**config.mk**
```make
export PLATFORM = asap7
export DESIGN_NAME = check_zero
export DESIGN_NICKNAME = d
export VERILOG_FILES = /design/src/rtl/alu_pkg.sv /design/src/rtl/fa1_bit.sv /design/src/rtl/check_zero.sv
export SDC_FILE = /design/constraint.sdc
export NUM_CORES = 1
export LEC_CHECK = 0
export BUFFER_PORTS_ARGS = -buffer_cell BUFx2_ASAP7_75t_R
export CORE_MARGIN = 1
export CORE_UTILIZATION = 50
export CORNER = TC
export DETAILED_ROUTE_END_ITERATION = 16
export PLACE_DENSITY = 0.86
export SYNTH_ARGS = -nofsm -noshare
export SYNTH_HDL_FRONTEND = slang
export SYNTH_SLANG_ARGS = --single-unit
```
**constraint.sdc**
```tcl
# times in ps, capacitances in fF
create_clock -name clk -period 3800 [get_ports clk]
set_input_delay 380 -clock clk [delete_from_list [all_inputs] [get_ports clk]]
set_output_delay 380 -clock clk [all_outputs]
set_load 2 [all_outputs]
```
**src/rtl/alu_pkg.sv**
```systemverilog
// Shared ALU definitions: default datapath width and the condition-flag bundle.
package alu_pkg;

  localparam int WIDTH_DEF = 64;

  typedef struct packed {
    logic negative;
    logic zero;
    logic overflow;
    logic carry_out;
  } flags_t;

  // Flags matching a cleared result register.
  localparam flags_t FLAGS_RST = '{negative: 1'b0, zero: 1'b1, overflow: 1'b0, carry_out: 1'b0};

endpackage

```
**src/rtl/fa1_bit.sv**
```systemverilog
// One-bit full adder, the ripple-chain cell.
// Latency: combinational. Backpressure: none.
// Pure combinational cell; no state.
module fa1_bit (
  input  logic a,
  input  logic b,
  input  logic cin,
  output logic sum,
  output logic cout
);

  assign sum  = a ^ b ^ cin;
  assign cout = (a & b) | (a & cin) | (b & cin);

endmodule

```
**src/rtl/check_zero.sv**
```systemverilog
// Registered ripple add with N/Z/V/C flags; CHECK_ZERO_SUB_EN adds a subtract input.
// Latency: 1 cycle. Backpressure: none, accepts a new operand pair every cycle.
// in_valid low holds result/flags and clears out_valid.
module check_zero
  import alu_pkg::*;
#(
  parameter int WIDTH = WIDTH_DEF
) (
  input  logic             clk,
  input  logic             reset,
  input  logic             in_valid,
  input  logic [WIDTH-1:0] A,
  input  logic [WIDTH-1:0] B,
`ifdef CHECK_ZERO_SUB_EN
  input  logic             sub,
`endif
  output logic             out_valid,
  output logic [WIDTH-1:0] result,
  output logic             negative,
  output logic             zero,
  output logic             overflow,
  output logic             carry_out
);

  localparam int LEVELS = (WIDTH > 1) ? $clog2(WIDTH) : 1;
  localparam int PW     = 1 << LEVELS;

  logic [WIDTH-1:0] b_eff;
  logic             carry_in0;
  logic [WIDTH-1:0] sum;
  logic             msb_cin;
  logic             msb_cout;
  flags_t           flags_nxt;
  flags_t           flags_q;

`ifdef CHECK_ZERO_SUB_EN
  // Two's-complement subtract: invert B and inject a carry at bit 0.
  assign b_eff     = B ^ {WIDTH{sub}};
  assign carry_in0 = sub;
`else
  assign b_eff     = B;
  assign carry_in0 = 1'b0;
`endif

  // Each stage owns its carry signals so the chain is a string of distinct nets.
  for (genvar i = 0; i < WIDTH; i++) begin : g_stage
    logic ci;
    logic co;
    if (i == 0) begin : g_first
      assign ci = carry_in0;
    end else begin : g_next
      assign ci = g_stage[i-1].co;
    end
    fa1_bit u_fa (
      .a    (A[i]),
      .b    (b_eff[i]),
      .cin  (ci),
      .sum  (sum[i]),
      .cout (co)
    );
  end

  assign msb_cin  = g_stage[WIDTH-1].ci;
  assign msb_cout = g_stage[WIDTH-1].co;

  // Balanced OR tree; leaves beyond WIDTH are padded with 0.
  for (genvar l = 0; l <= LEVELS; l++) begin : g_lvl
    logic [(PW >> l)-1:0] node;
    if (l == 0) begin : g_leaf
      for (genvar j = 0; j < PW; j++) begin : g_bit
        if (j < WIDTH) begin : g_use
          assign node[j] = sum[j];
        end else begin : g_pad
          assign node[j] = 1'b0;
        end
      end
    end else begin : g_or
      for (genvar k = 0; k < (PW >> l); k++) begin : g_pair
        assign node[k] = g_lvl[l-1].node[2*k] | g_lvl[l-1].node[2*k+1];
      end
    end
  end

  always_comb begin
    flags_nxt           = FLAGS_RST;
    flags_nxt.negative  = sum[WIDTH-1];
    flags_nxt.zero      = ~g_lvl[LEVELS].node[0];
    flags_nxt.overflow  = msb_cin ^ msb_cout;
    flags_nxt.carry_out = msb_cout;
  end

  always_ff @(posedge clk or posedge reset) begin
    if (reset) begin
      out_valid <= 1'b0;
      result    <= '0;
      flags_q   <= FLAGS_RST;
    end else begin
      out_valid <= in_valid;
      if (in_valid) begin
        result  <= sum;
        flags_q <= flags_nxt;
      end
    end
  end

  assign negative  = flags_q.negative;
  assign zero      = flags_q.zero;
  assign overflow  = flags_q.overflow;
  assign carry_out = flags_q.carry_out;

endmodule

```
==> results of run 1 <==
-- cell usage in the layout (no fill, tap or decap) --
cell type and n:
OR3x1 1, AND3x1 1, BUFx4 10, BUFx3 2, BUFx8 3, NAND2x1 66, AO32x2 1, INVx2 1
TIEHIx1 68, BUFx10 1, OA211x2 1, BUFx2 201, DFFASRHQNx1 68, AND5x1 6, OA21x2 65, AND4x1 12
AOI21x1 1, INVx1 131, FAx1 63, AND2x2 1, XNOR2x2 1
-- critical path: cells and delay by family --
family          cells  cell delay (ps)
fa+ha+maj          63             1499
buf+inv            63             1105
simple gates        3               91
compound gates      1               28
-- power breakdown --
| group | internal (mW) | switching (mW) | leakage [nW] |
|---|---|---|---|
| registers | 0.0237 | 0.00109 | 12.6 |
| logic | 0.0132 | 0.0161 | 33.0 |
| clock network | 0.00872 | 0.00684 | 2.30 |
-- final timing paths --
kind                       slack, ps  startpoint    endpoint
max                              728        A[0]        zero
min                               56    overflow    overflow
max reg2reg                     3684  result[63]  result[63]
min reg2reg                       56    overflow    overflow
max in group asynchronous       3339       reset        zero
min in group asynchronous        371       reset  result[43]
-- flip-flops by register name, summed over array words and instances, names as in the netlist --
register / count
out_valid: 1
result: 64
carry_out: 1
overflow: 1
zero: 1
-- area by class of cell --
| cell class | count | area (µm²) | share of cell area, % |
|---|---|---|---|
| flip-flops and latches | 68 | 25.78 | 31.66 |
| well taps | 80 | 2.333 | 2.865 |
| tie cells | 68 | 2.974 | 3.653 |
| repair buffers | 201 | 14.71 | 18.07 |
| clock buffers | 16 | 1.866 | 2.292 |
| multi-input cells | 219 | 27.98 | 34.36 |
| inverters | 132 | 5.788 | 7.108 |
-- through the flow --
step / cells / hold slack (ps) / utilization (%) / setup WS [ps]
after floorplan: 503 / 55.07 / - / 848.5
after global placement: 768 / 57.12 / 67.20 / 705.4
after detailed placement: 768 / 57.72 / 67.20 / 644.1
after CTS: 784 / 57.18 / 68.78 / 698.7
after global routing: 784 / 58.81 / 68.78 / 562.5
final: 784 / 56.36 / 68.78 / 728.2
-- synth_stat cells (all sizes together), types with 6 or more instances --
library cell / number
NAND2: 66
BUF: 16
INV: 132
AND4: 12
DFFASRHQN: 68
AND5: 6
OA21: 65
FA: 63
-- layer usage --
| metal | track usage (%) | wire [µm] |
|---|---|---|
| M2 | 22.02 | 417 |
| M3 | 19.82 | 628 |
| M4 | 4.929 | 228 |
| M5 | 4.671 | 97 |
| M6 | 0 | 0 |
| M7 | 0 | 0 |
-- kinds of logic after synthesis --
group                      count (synthesis)  share of synthesized area (%)
and+or+nand+nor                           87                          13.09
buffers and inverters                    148                          11.53
DFF                                       68                          42.39
xor gates and xnor gates                   1                         0.2637
other                                      1                        0.07193
adders and majority gates                 63                          21.15
AOI/OAI and AO/OA                         68                          11.51
==> results.md, run 1 <==
* Mapped cell area at just over 60 µm²
* Yosys cell types at 17
* DRC Markers at 0
* Ant diodes at 0
* RSZ-0062 raised after global routing: false
* Largest net degree at the start of global routing at 69
* Setup Buffers After CTS at 0
* Clk Latency, worst-skew pair at 60 ps
* Cell area after placement at just under 80 µm²
* CP endpoint kind: flip-flop
* Clk buf depth at 2
* Sink Count at 68
* Synth Flop Type: DFFASRHQNx1
* Worst Setup Path Type: primary input to flip-flop
* Syn avg cell area at 0.1395 µm²
* GRT Residual Overflow at 0
* Synth top area cells: DFFASRHQNx1 42%, FAx1 21%, OA21x2 11%, INVx1 9.5%, NAND2x1 9.5%
* Post-CTS sizing at 0
* Worst Skew at 0 ps
* Die Ht at 13.03 µm
* Gr usage total at just over 10%
* Slowest-stage cell, CP: FAx1
* Die Footprint at between 150 and 200 µm²
* Vias in the first global route at ~4,800
* Status: finished clean
* Peak supply drop at 485.0 µV
* Max-cap violations at 0
* Share of layout cells above drive strength 1 at around 41%
* Worst Hold Class: flip-flop to flip-flop
* Iter 0 DRT Violations at 82
* Register clock-pin slew on the reported worst setup and hold paths at approximately 21 ps
* Via density at around 5.9
* Worst reg2reg path depth at 2
* Yosys top cell area share at 42.39%
* Final period util at 80.84%
* RD Place Congestion at 0.5614
* FILL cells at 612
* Nets at 893
* Critical Path Source Type: primary input
* Crit Path Max Fanout at 2
* Number of H-tree levels at 3
* Wire per inst at about 1.7 µm
* WL final at 1370 µm
* Buffers on Ports at 199
* Worst-margin pin slew at 216.0 ps
* CP Data Arrival Time at 3114 ps
* Post-route ant nets at 0
* Crit-path max cell delay at 63 ps
* DR pass1 iterations at 3
* DP Wirelength at 1188 µm
* Root Driver: BUFx4
* Endpoints failing hold at 0
* Ys Warns at 1
* CTS tree: done
* Area Growth Syn to Fin at 33.90%
* First-pass GRT wire length at 2216 µm
* Via count at 4,606
* Cell taking the most area after synthesis: DFFASRHQNx1
* Highest clock rate at 325.5 MHz
* CTS Hold Buffers Added at 0
* Ports at 200
* Final Instance Area at around 81 µm²
* Hold depth at 1
* Pwr per Cell Area at 855.9 mW/mm²
* Final setup violation count at 0
* Period minus WS final at approximately 3100 ps
* Tot Pwr at ~70 µW
* Async SR Flop Fraction at 100.0%
* #FFs+latches synth at between 60 and 70
* Die width at 13.03 µm
* Initial Utilization at 51.37%
* Syn Inst Count at 436
* Number of buffers created by CTS at 9
* Worst slew margin at 32.49%
* Worst Path Required at 3843 ps
* Row count at 40
* Cell mode on critical path: FAx1
* Core Area at 118.4 µm²
* Seq/Total Area, Yosys at 42.39%
* Leakage at about 48 nW
* Setup TNS at 0 ps
* Max Transition Viols Final at 0
(Power assumes the default switching activity.)
==> inputs of run 2 (changes only) <==
--- a/config.mk
+++ b/config.mk
@@ -5,12 +5,13 @@
 export SDC_FILE = /design/constraint.sdc
 export NUM_CORES = 1
 export LEC_CHECK = 0
+export ABC_AREA = 1
 export BUFFER_PORTS_ARGS = -buffer_cell BUFx2_ASAP7_75t_R
 export CORE_MARGIN = 1
-export CORE_UTILIZATION = 50
+export CORE_UTILIZATION = 46
 export CORNER = TC
 export DETAILED_ROUTE_END_ITERATION = 16
-export PLACE_DENSITY = 0.86
+export PLACE_DENSITY = 0.83
 export SYNTH_ARGS = -nofsm -noshare
 export SYNTH_HDL_FRONTEND = slang
 export SYNTH_SLANG_ARGS = --single-unit
==> constraint.sdc (replaced) <==
# times in ps, capacitances in fF
create_clock -name clk -period 2660 [get_ports clk]
set_input_delay 266 -clock clk [delete_from_list [all_inputs] [get_ports clk]]
set_output_delay 266 -clock clk [all_outputs]
set_load 2 [all_outputs]
==> run 2 against run 1 <==
Compared with the run above: the run now ends with negative setup slack unresolved; cell count up 8.3%; non-clock buffer count up 16; global-route usage shrank 0.85 points; synthesized area up 4.6%; clock power increased by 48%; first-iteration DRC count increased by 33%; setup slack worse by 1000 ps; critical path depth increased by 4; critical path type unchanged; critical endpoint unchanged; largest cell class unchanged.
==> results.md, run 2 <==
* Async SR Flop Fraction at 100.0% (unchanged)
* Final Instance Area at 86.14 µm² (+5.8%)
* Most frequent cell after synthesis: INVx1
* Status: finished, violations left
* CTS Hold Buffers Added at 0 (unchanged)
* Ports at 200 (unchanged)
* Comb pwr share at 44.5% (+2.4 points)
* Highest clock rate at 341.1 MHz
* Worst Path Required at 2714 ps (-1128 ps)
* Largest family of logic cells by synthesized area: adder cells
* Sw Share at 36.38% (+1.8 points)
* Yosys cell types at 20 (+3)
* HP Start: overflow
* Tot Pwr at 103.0 µW (+48%)
* #FFs+latches synth at 68 (unchanged)
* Worst-margin pin slew at 224.8 ps (+8.763 ps)
* FILL cells at 698 (+14%)
* Worst setup path startpoint: A[0]
* Final setup violation count at 9 (+9)
* Period minus WS final at between 2000 and 3000 ps
* Final period util at 110.2%
* CTS tree: done
* Max Transition Viols Final at 0 (unchanged)
* Max-cap violations at 0 (unchanged)
* Max reg flops at 64 (unchanged)
* DR pass1 iterations at 3 (unchanged)
* Number of buffers created by CTS at 9 (unchanged)
* Crit Path Max Fanout at 2 (unchanged)
* Share of layout cells above drive strength 1 at 31.72% (-9.1 points)
* Cell mode on critical path: FAx1
* Int Power at 65.51 µW (+44%)
* Adder-Cell Fraction of Synth Area at 20.21% (-0.94 points)
* Largest net degree at the start of global routing at 69 (unchanged)
* Worst Setup Path Type: primary input to flip-flop
* Worst Skew at 0 ps (unchanged)
* RSZ-0062 raised after global routing: true
* Sequential power share at 33.1% (-2.5 points)
* Final Worst Setup Slack at -271.7 ps (-1000 ps)
* First-pass GRT wire length at 2327 µm (+5.0%)
* Pwr per Cell Area at 1196 mW/mm² (+40%)
* Iter 0 DRT Violations at 109 (+33%)
* Wire per inst at 1.642 µm (-6.0%)
* Post-synthesis compound-gate area fraction at 9.670% (-1.8 points)
* Post-route ant nets at 0 (unchanged)
* Most frequent cells in the layout: 198 x BUFx2, 138 x INVx1, 77 x NOR2x1, 68 x DFFASRHQNx1, 68 x TIEHIx1
* Multi-input logic area at 30.47 µm² (+8.9%)
* WL final at 1394 µm (+1.8%)
* Most flops, register: result
* Leakage at 49.26 nW (+2.8%)
* Clock share of power at 22.4% (about the same)
* Die Ht at 13.76 µm (+5.6%)
* Fin cells at 849 (+8.3%)
* DP Wirelength at 1192 µm (+0.35%)
* CP Data Arrival Time at 2986 ps (-128 ps)
* Core Area at 136.0 µm² (+15%)
* Row count at 43 (+7.5%)
* Number of H-tree levels at 3 (unchanged)
* Synth top area cells: DFFASRHQNx1 41%, FAx1 20%, NOR2x1 11%, INVx1 9.6%, AO21x1 8.9%
* Switching Power at 37.49 µW (+56%)
* Worst r2r src: result[18]
* Cell taking the most area after synthesis: DFFASRHQNx1
* Critical Path Source Type: primary input
* Sink Count at 68 (unchanged)
* Initial Utilization at 46.77% (-4.6 points)
* Vias in the first global route at 5,067 (+5.7%)
* Commonest non-fill, non-tap cell in the layout: BUFx2
* Syn Inst Count at 479 (+9.9%)
* DRC Markers at 0 (unchanged)
* Register clock-pin slew on the reported worst setup and hold paths at 21 ps (about the same)
* Root Driver: BUFx4
* Die Footprint at 189.3 µm² (+12%)
* FF/Latch Area at 25.78 µm² (unchanged)
* Synth Flop Type: DFFASRHQNx1
* CP endpoint kind: flip-flop
* Peak supply drop at 463.4 µV (-4.4%)
* Crit-path max cell delay at 46 ps (-16 ps)
* Gr usage total at 9.487% (-0.85 points)
* Ys Warns at 1 (unchanged)
* Cell area after placement at 83.54 µm² (+5.0%)
* Dpl cells at 829 (+7.9%)
* Area Growth Syn to Fin at 35.38%
* Yosys top cell area share at 40.51% (-1.9 points)
* Xor/xnor share of the synthesized area at 0.2521% (-0.012 points)
* Nets at 953 (+6.7%)
* Via count at 4,753 (+3.2%)
* Clk Latency, worst-skew pair at 62 ps (+2 ps)
* Ant diodes at 0 (unchanged)
* GRT Residual Overflow at 0 (unchanged)
* Failing checks: negative setup slack
* Seq/Total Area, Yosys at 40.51% (-1.9 points)
* Clk buf depth at 2 (unchanged)
* Worst slew margin at 29.75% (-2.7 points)
* Mapped cell area at 63.63 µm² (+4.6%)
* Endpoints failing hold at 0 (unchanged)
* Syn avg cell area at 0.1328 µm² (-4.8%)
* Slowest-stage cell, CP: FAx1
* RD Place Congestion at 0.5908 (+5.2%)
* Via density at 5.598 (-4.7%)
* Buffers on Ports at 199 (unchanged)
* Worst Hold Class: flip-flop to flip-flop
* Post-synthesis simple-gate area fraction at 17.67% (+4.6 points)
* Die width at 13.76 µm (+5.6%)
* Post-place setup slack at -382.2 ps (-1026 ps)
* Top cells by instance count after synthesis: 139 x INVx1, 77 x NOR2x1, 68 x DFFASRHQNx1
-- run 2: cell count changes after synthesis, sizes merged, moves of 4 or more --
cell   delta
INV       +8
AO21     +65
NOR3      +4
AND5      -6
NOR2     +77
AND4     -12
OA21     -63
NAND2    -33
-- run 2: stage by stage --
step           utilization [%]  hold WS (ps)  TNS [ps]
2_1_floorplan                -         55.37    -600.7
3_3_place_gp             61.41         57.89     -1780
6_report                 63.32         58.30     -1376
4_1_cts                  63.25         57.73     -1616
5_1_grt                  63.32         59.64     -3231
3_5_place_dp             61.41         57.80     -2327
-- run 2: power groups by stage --
| stage | sequential [mW] | clock (mW) | combinational, mW |
|---|---|---|---|
| finish | 0.0341 | 0.0231 | 0.0458 |
| global route | 0.0344 | 0.0245 | 0.0485 |
| CTS | 0.0342 | 0.0234 | 0.0461 |
| detailed placement | 0.0349 | 0 | 0.0453 |
| global placement | 0.0348 | 0 | 0.0447 |
| floorplan | 0.0346 | 0 | 0.0302 |
-- run 2: cell type report --
type / count / share of cell area [%]
tie cells: 68 / 3.453
inverters: 140 / 7.160
multi-input cells: 255 / 35.38
well taps: 86 / 2.911
clock buffers: 15 / 2.200
flip-flops and latches: 68 / 29.93
repair buffers: 217 / 18.97
-- run 2: cells by family after synthesis --
group,count (synthesis)
AOI/OAI and AO/OA,69
xor gates and xnor gates,1
adders and majority gates,63
buffers and inverters,155
DFF,68
other,1
and+or+nand+nor,122
-- run 2: critical path, delay by kind of cell --
| kind | cells | cell delay, ps |
|---|---|---|
| and+or+nand+nor | 6 | 93 |
| buffers and inverters | 64 | 1126 |
| AOI/OAI and AO/OA | 1 | 11 |
| adders and majority gates | 63 | 1478 |
-- run 2: what timing repair did --
item | CTS | global route
pin swaps | 2 | 4
resized for setup | 7 | 0
endpoints found under the setup margin | 10 | 12
setup buffers | 6 | 3
-- run 2: path summary, 6_finish.rpt --
path                                    to  slack (ps)  cells past startpoint
worst min-delay path              overflow          58                      1
worst max-delay path                  zero        -272                    134
max in group asynchronous             zero        2309                      3
worst max register to register  result[18]        2545                      2
worst min register to register    overflow          58                      1
min in group asynchronous       result[13]         250                      3
-- run 2: metal layers --
metal	vias to the layer above	wire [µm]	global-route usage (%)
M5	0	103	4.950
M4	108	193	4.453
M1	1728	-	-
M7	-	0	0
M2	2543	445	19.74
M3	374	652	18.01
M6	0	0	0
==> inputs of run 3 (changes only) <==
--- a/config.mk
+++ b/config.mk
@@ -5,13 +5,13 @@
 export SDC_FILE = /design/constraint.sdc
 export NUM_CORES = 1
 export LEC_CHECK = 0
-export ABC_AREA = 1
+export ABC_AREA = 0
 export BUFFER_PORTS_ARGS = -buffer_cell BUFx2_ASAP7_75t_R
 export CORE_MARGIN = 1
-export CORE_UTILIZATION = 46
+export CORE_UTILIZATION = 45
 export CORNER = TC
 export DETAILED_ROUTE_END_ITERATION = 16
-export PLACE_DENSITY = 0.83
+export PLACE_DENSITY = 0.82
 export SYNTH_ARGS = -nofsm -noshare
 export SYNTH_HDL_FRONTEND = slang
 export SYNTH_SLANG_ARGS = --single-unit
==> run 3 against run 2 <==
Compared with the run above: the flow still finishes with violations (negative setup slack); combinational power shrank 5.0%; sequential share of layout area grew 1.1 points; hold slack lost 1.0 ps; sequential cell count is the same; clock power grew 3%; setup slack lost 15 ps; critical path depth shrank 4; critical path type unchanged; critical endpoint unchanged; largest cell class unchanged.
==> results.md, run 3 (synthesized netlist as in run 1, its figures left out) <==
* RSZ-0062 raised after global routing: true
* Post-place setup slack at -380.9 ps (+1.267 ps)
* Root Driver: BUFx4
* Max-cap violations at 0 (unchanged)
* Worst setup path startpoint: A[0]
* Die Footprint at 185.6 µm² (-2.0%)
* Worst Path Required at 2703 ps (-11 ps)
* DP Wirelength at 1234 µm (+3.5%)
* Pwr per Cell Area at 1236 mW/mm² (+3.3%)
* Number of H-tree levels at 3 (unchanged)
* Commonest non-fill, non-tap cell in the layout: BUFx2
* Share of layout cells above drive strength 1 at 41.76% (+10 points)
* Iter 0 DRT Violations at 122 (+12%)
* Vias in the first global route at 4,757 (-6.1%)
* Period minus WS final at 2946 ps (+14.76 ps)
* HP Start: overflow
* Max reg flops at 64 (unchanged)
* Final period util at 110.8% (+0.55 points)
* Number of buffers created by CTS at 9 (unchanged)
* Leakage at 49.93 nW (+1.4%)
* Clk Latency, worst-skew pair at 60 ps (about the same)
* DRC Markers at 0 (unchanged)
* Highest clock rate at 339.4 MHz (-0.50%)
* FILL cells at 671 (-3.9%)
* CTS tree: done
* Final setup violation count at 9 (unchanged)
* Worst r2r src: result[63]
* Core Area at 131.0 µm² (-3.7%)
* Final Worst Setup Slack at -286.5 ps (-14.76 ps)
* Die Ht at 13.62 µm (-0.99%)
* First-pass GRT wire length at 2272 µm (-2.4%)
* Worst slew margin at 29.31% (-0.44 points)
* Tot Pwr at 102.6 µW (-0.41%)
* Worst-margin pin slew at 226.2 ps (+1.398 ps)
* Slowest-stage cell, CP: FAx1
* RD Place Congestion at 0.5971 (+1.1%)
* Via count at 4,631 (-2.6%)
* Via density at 5.789 (+3.4%)
* Crit Path Max Fanout at 2 (unchanged)
* WL final at 1453 µm (+4.2%)
* Wire per inst at 1.816 µm (+11%)
* Failing checks: negative setup slack
* Worst Setup Path Type: primary input to flip-flop
* Ports at 200 (unchanged)
* Hold depth at 1 (unchanged)
* Clk buf depth at 2 (unchanged)
* CP Data Arrival Time at 2990 ps (+4 ps)
* CTS Hold Buffers Added at 0 (unchanged)
* Critical Path Source Type: primary input
* Buffers on Ports at 199 (unchanged)
* Ant diodes at 0 (unchanged)
* Initial Utilization at 46.41% (-0.36 points)
* Worst Skew at 0 ps (unchanged)
* Sink Count at 68 (unchanged)
* Status: finished, violations left
* Most frequent cells in the layout: 196 x BUFx2, 131 x INVx1, 68 x DFFASRHQNx1, 68 x TIEHIx1, 66 x NAND2x1
* Max Transition Viols Final at 0 (unchanged)
* Most flops, register: result
* Cell mode on critical path: FAx1
* CP endpoint kind: flip-flop
* Endpoints failing hold at 0 (unchanged)
* Nets at 905 (-5.0%)
* Register clock-pin slew on the reported worst setup and hold paths at 23 ps (about the same)
* Post-route ant nets at 0 (unchanged)
* Die width at 13.62 µm (-0.99%)
* Worst reg2reg path depth at 2 (unchanged)
* Row count at 42 (-2.3%)
* Gr usage total at 9.800% (+0.31 points)
* Largest net degree at the start of global routing at 73 (+5.8%)
* GRT Residual Overflow at 0 (unchanged)
* Crit-path max cell delay at 58 ps (+12 ps)
* DR pass1 iterations at 3 (unchanged)
* Worst Hold Class: flip-flop to flip-flop
* Peak supply drop at 417.6 µV (-9.9%)
* Area Growth Syn to Fin at 36.54%
## run 3: cell count changes in the layout (fill, tap and decap cells not counted), sizes merged, moves of 3 or more
cell | previous run | this run
NOR2 | 77 | 0
AND2 | 4 | 1
INV | 140 | 134
NAND2 | 33 | 66
NOR3 | 4 | 0
AND4 | 0 | 12
OA21 | 2 | 65
BUF | 232 | 227
AO21 | 65 | 0
AND5 | 0 | 6
NAND3 | 3 | 0
## run 3: path summary, 6_finish.rpt
| kind | to | slack [ps] |
|---|---|---|
| max in group asynchronous | zero | 2309 |
| setup / recovery | zero | -286 |
| hold reg to reg | overflow | 57 |
| hold / removal | overflow | 57 |
| setup reg to reg | result[63] | 2542 |
| min in group asynchronous | result[38] | 263 |
## run 3: area by class of cell
| type | count | area (µm²) | area share (%) |
|---|---|---|---|
| Clock inverter | 2 | 0.1604 | 0.1932 |
| Tap cell | 84 | 2.449 | 2.950 |
| Inverter | 132 | 5.788 | 6.971 |
| Timing Repair Buffer | 213 | 16.02 | 19.30 |
| Tie cell | 68 | 2.974 | 3.582 |
| Multi-Input combinational cell | 219 | 28.04 | 33.77 |
| Sequential cell | 68 | 25.78 | 31.04 |
| Clock buffer | 14 | 1.823 | 2.195 |
## run 3: timing repair
action	CTS	global route
resized for setup	7	0
pin swaps	2	0
endpoints found under the setup margin	10	12
setup buffers	5	2
## run 3: power by group
part	switching [mW]	leakage [nW]	total (mW)	internal, mW
sequential	0.00160	12.6	0.0354	0.0338
clock	0.0107	2.52	0.0237	0.0129
combinational	0.0235	34.8	0.0435	0.0200
total	0.0358	49.9	0.103	0.0668
## run 3: worst max-delay path, delay by kind of cell
| kind | cells | cell delay, ps |
|---|---|---|
| buffers and inverters | 63 | 1108 |
| and+or+nand+nor | 3 | 83 |
| adders and majority gates | 63 | 1492 |
| AOI/OAI and AO/OA | 1 | 28 |
## run 3: routing by layer
layer	global-route usage, %	vias up	routed length (µm)
M5	4.045	2	98
M7	0	-	0
M4	5.095	96	223
M6	0	0	0
M3	18.41	392	662
M2	21.12	2506	467
M1	-	1635	-
## run 3: through the flow
stage	util [%]	hold WS [ps]	setup TNS (ps)	instances	cell area, µm²
after detailed placement	61.45	57.73	-2350	781	80.53
after floorplan	-	55.07	-589.7	503	63.80
after global routing	63.36	58.53	-3123	800	83.03
after global placement	61.45	56.94	-1743	781	80.53
after CTS	63.30	57.04	-1694	799	82.95
final	63.36	57.29	-1492	800	83.03
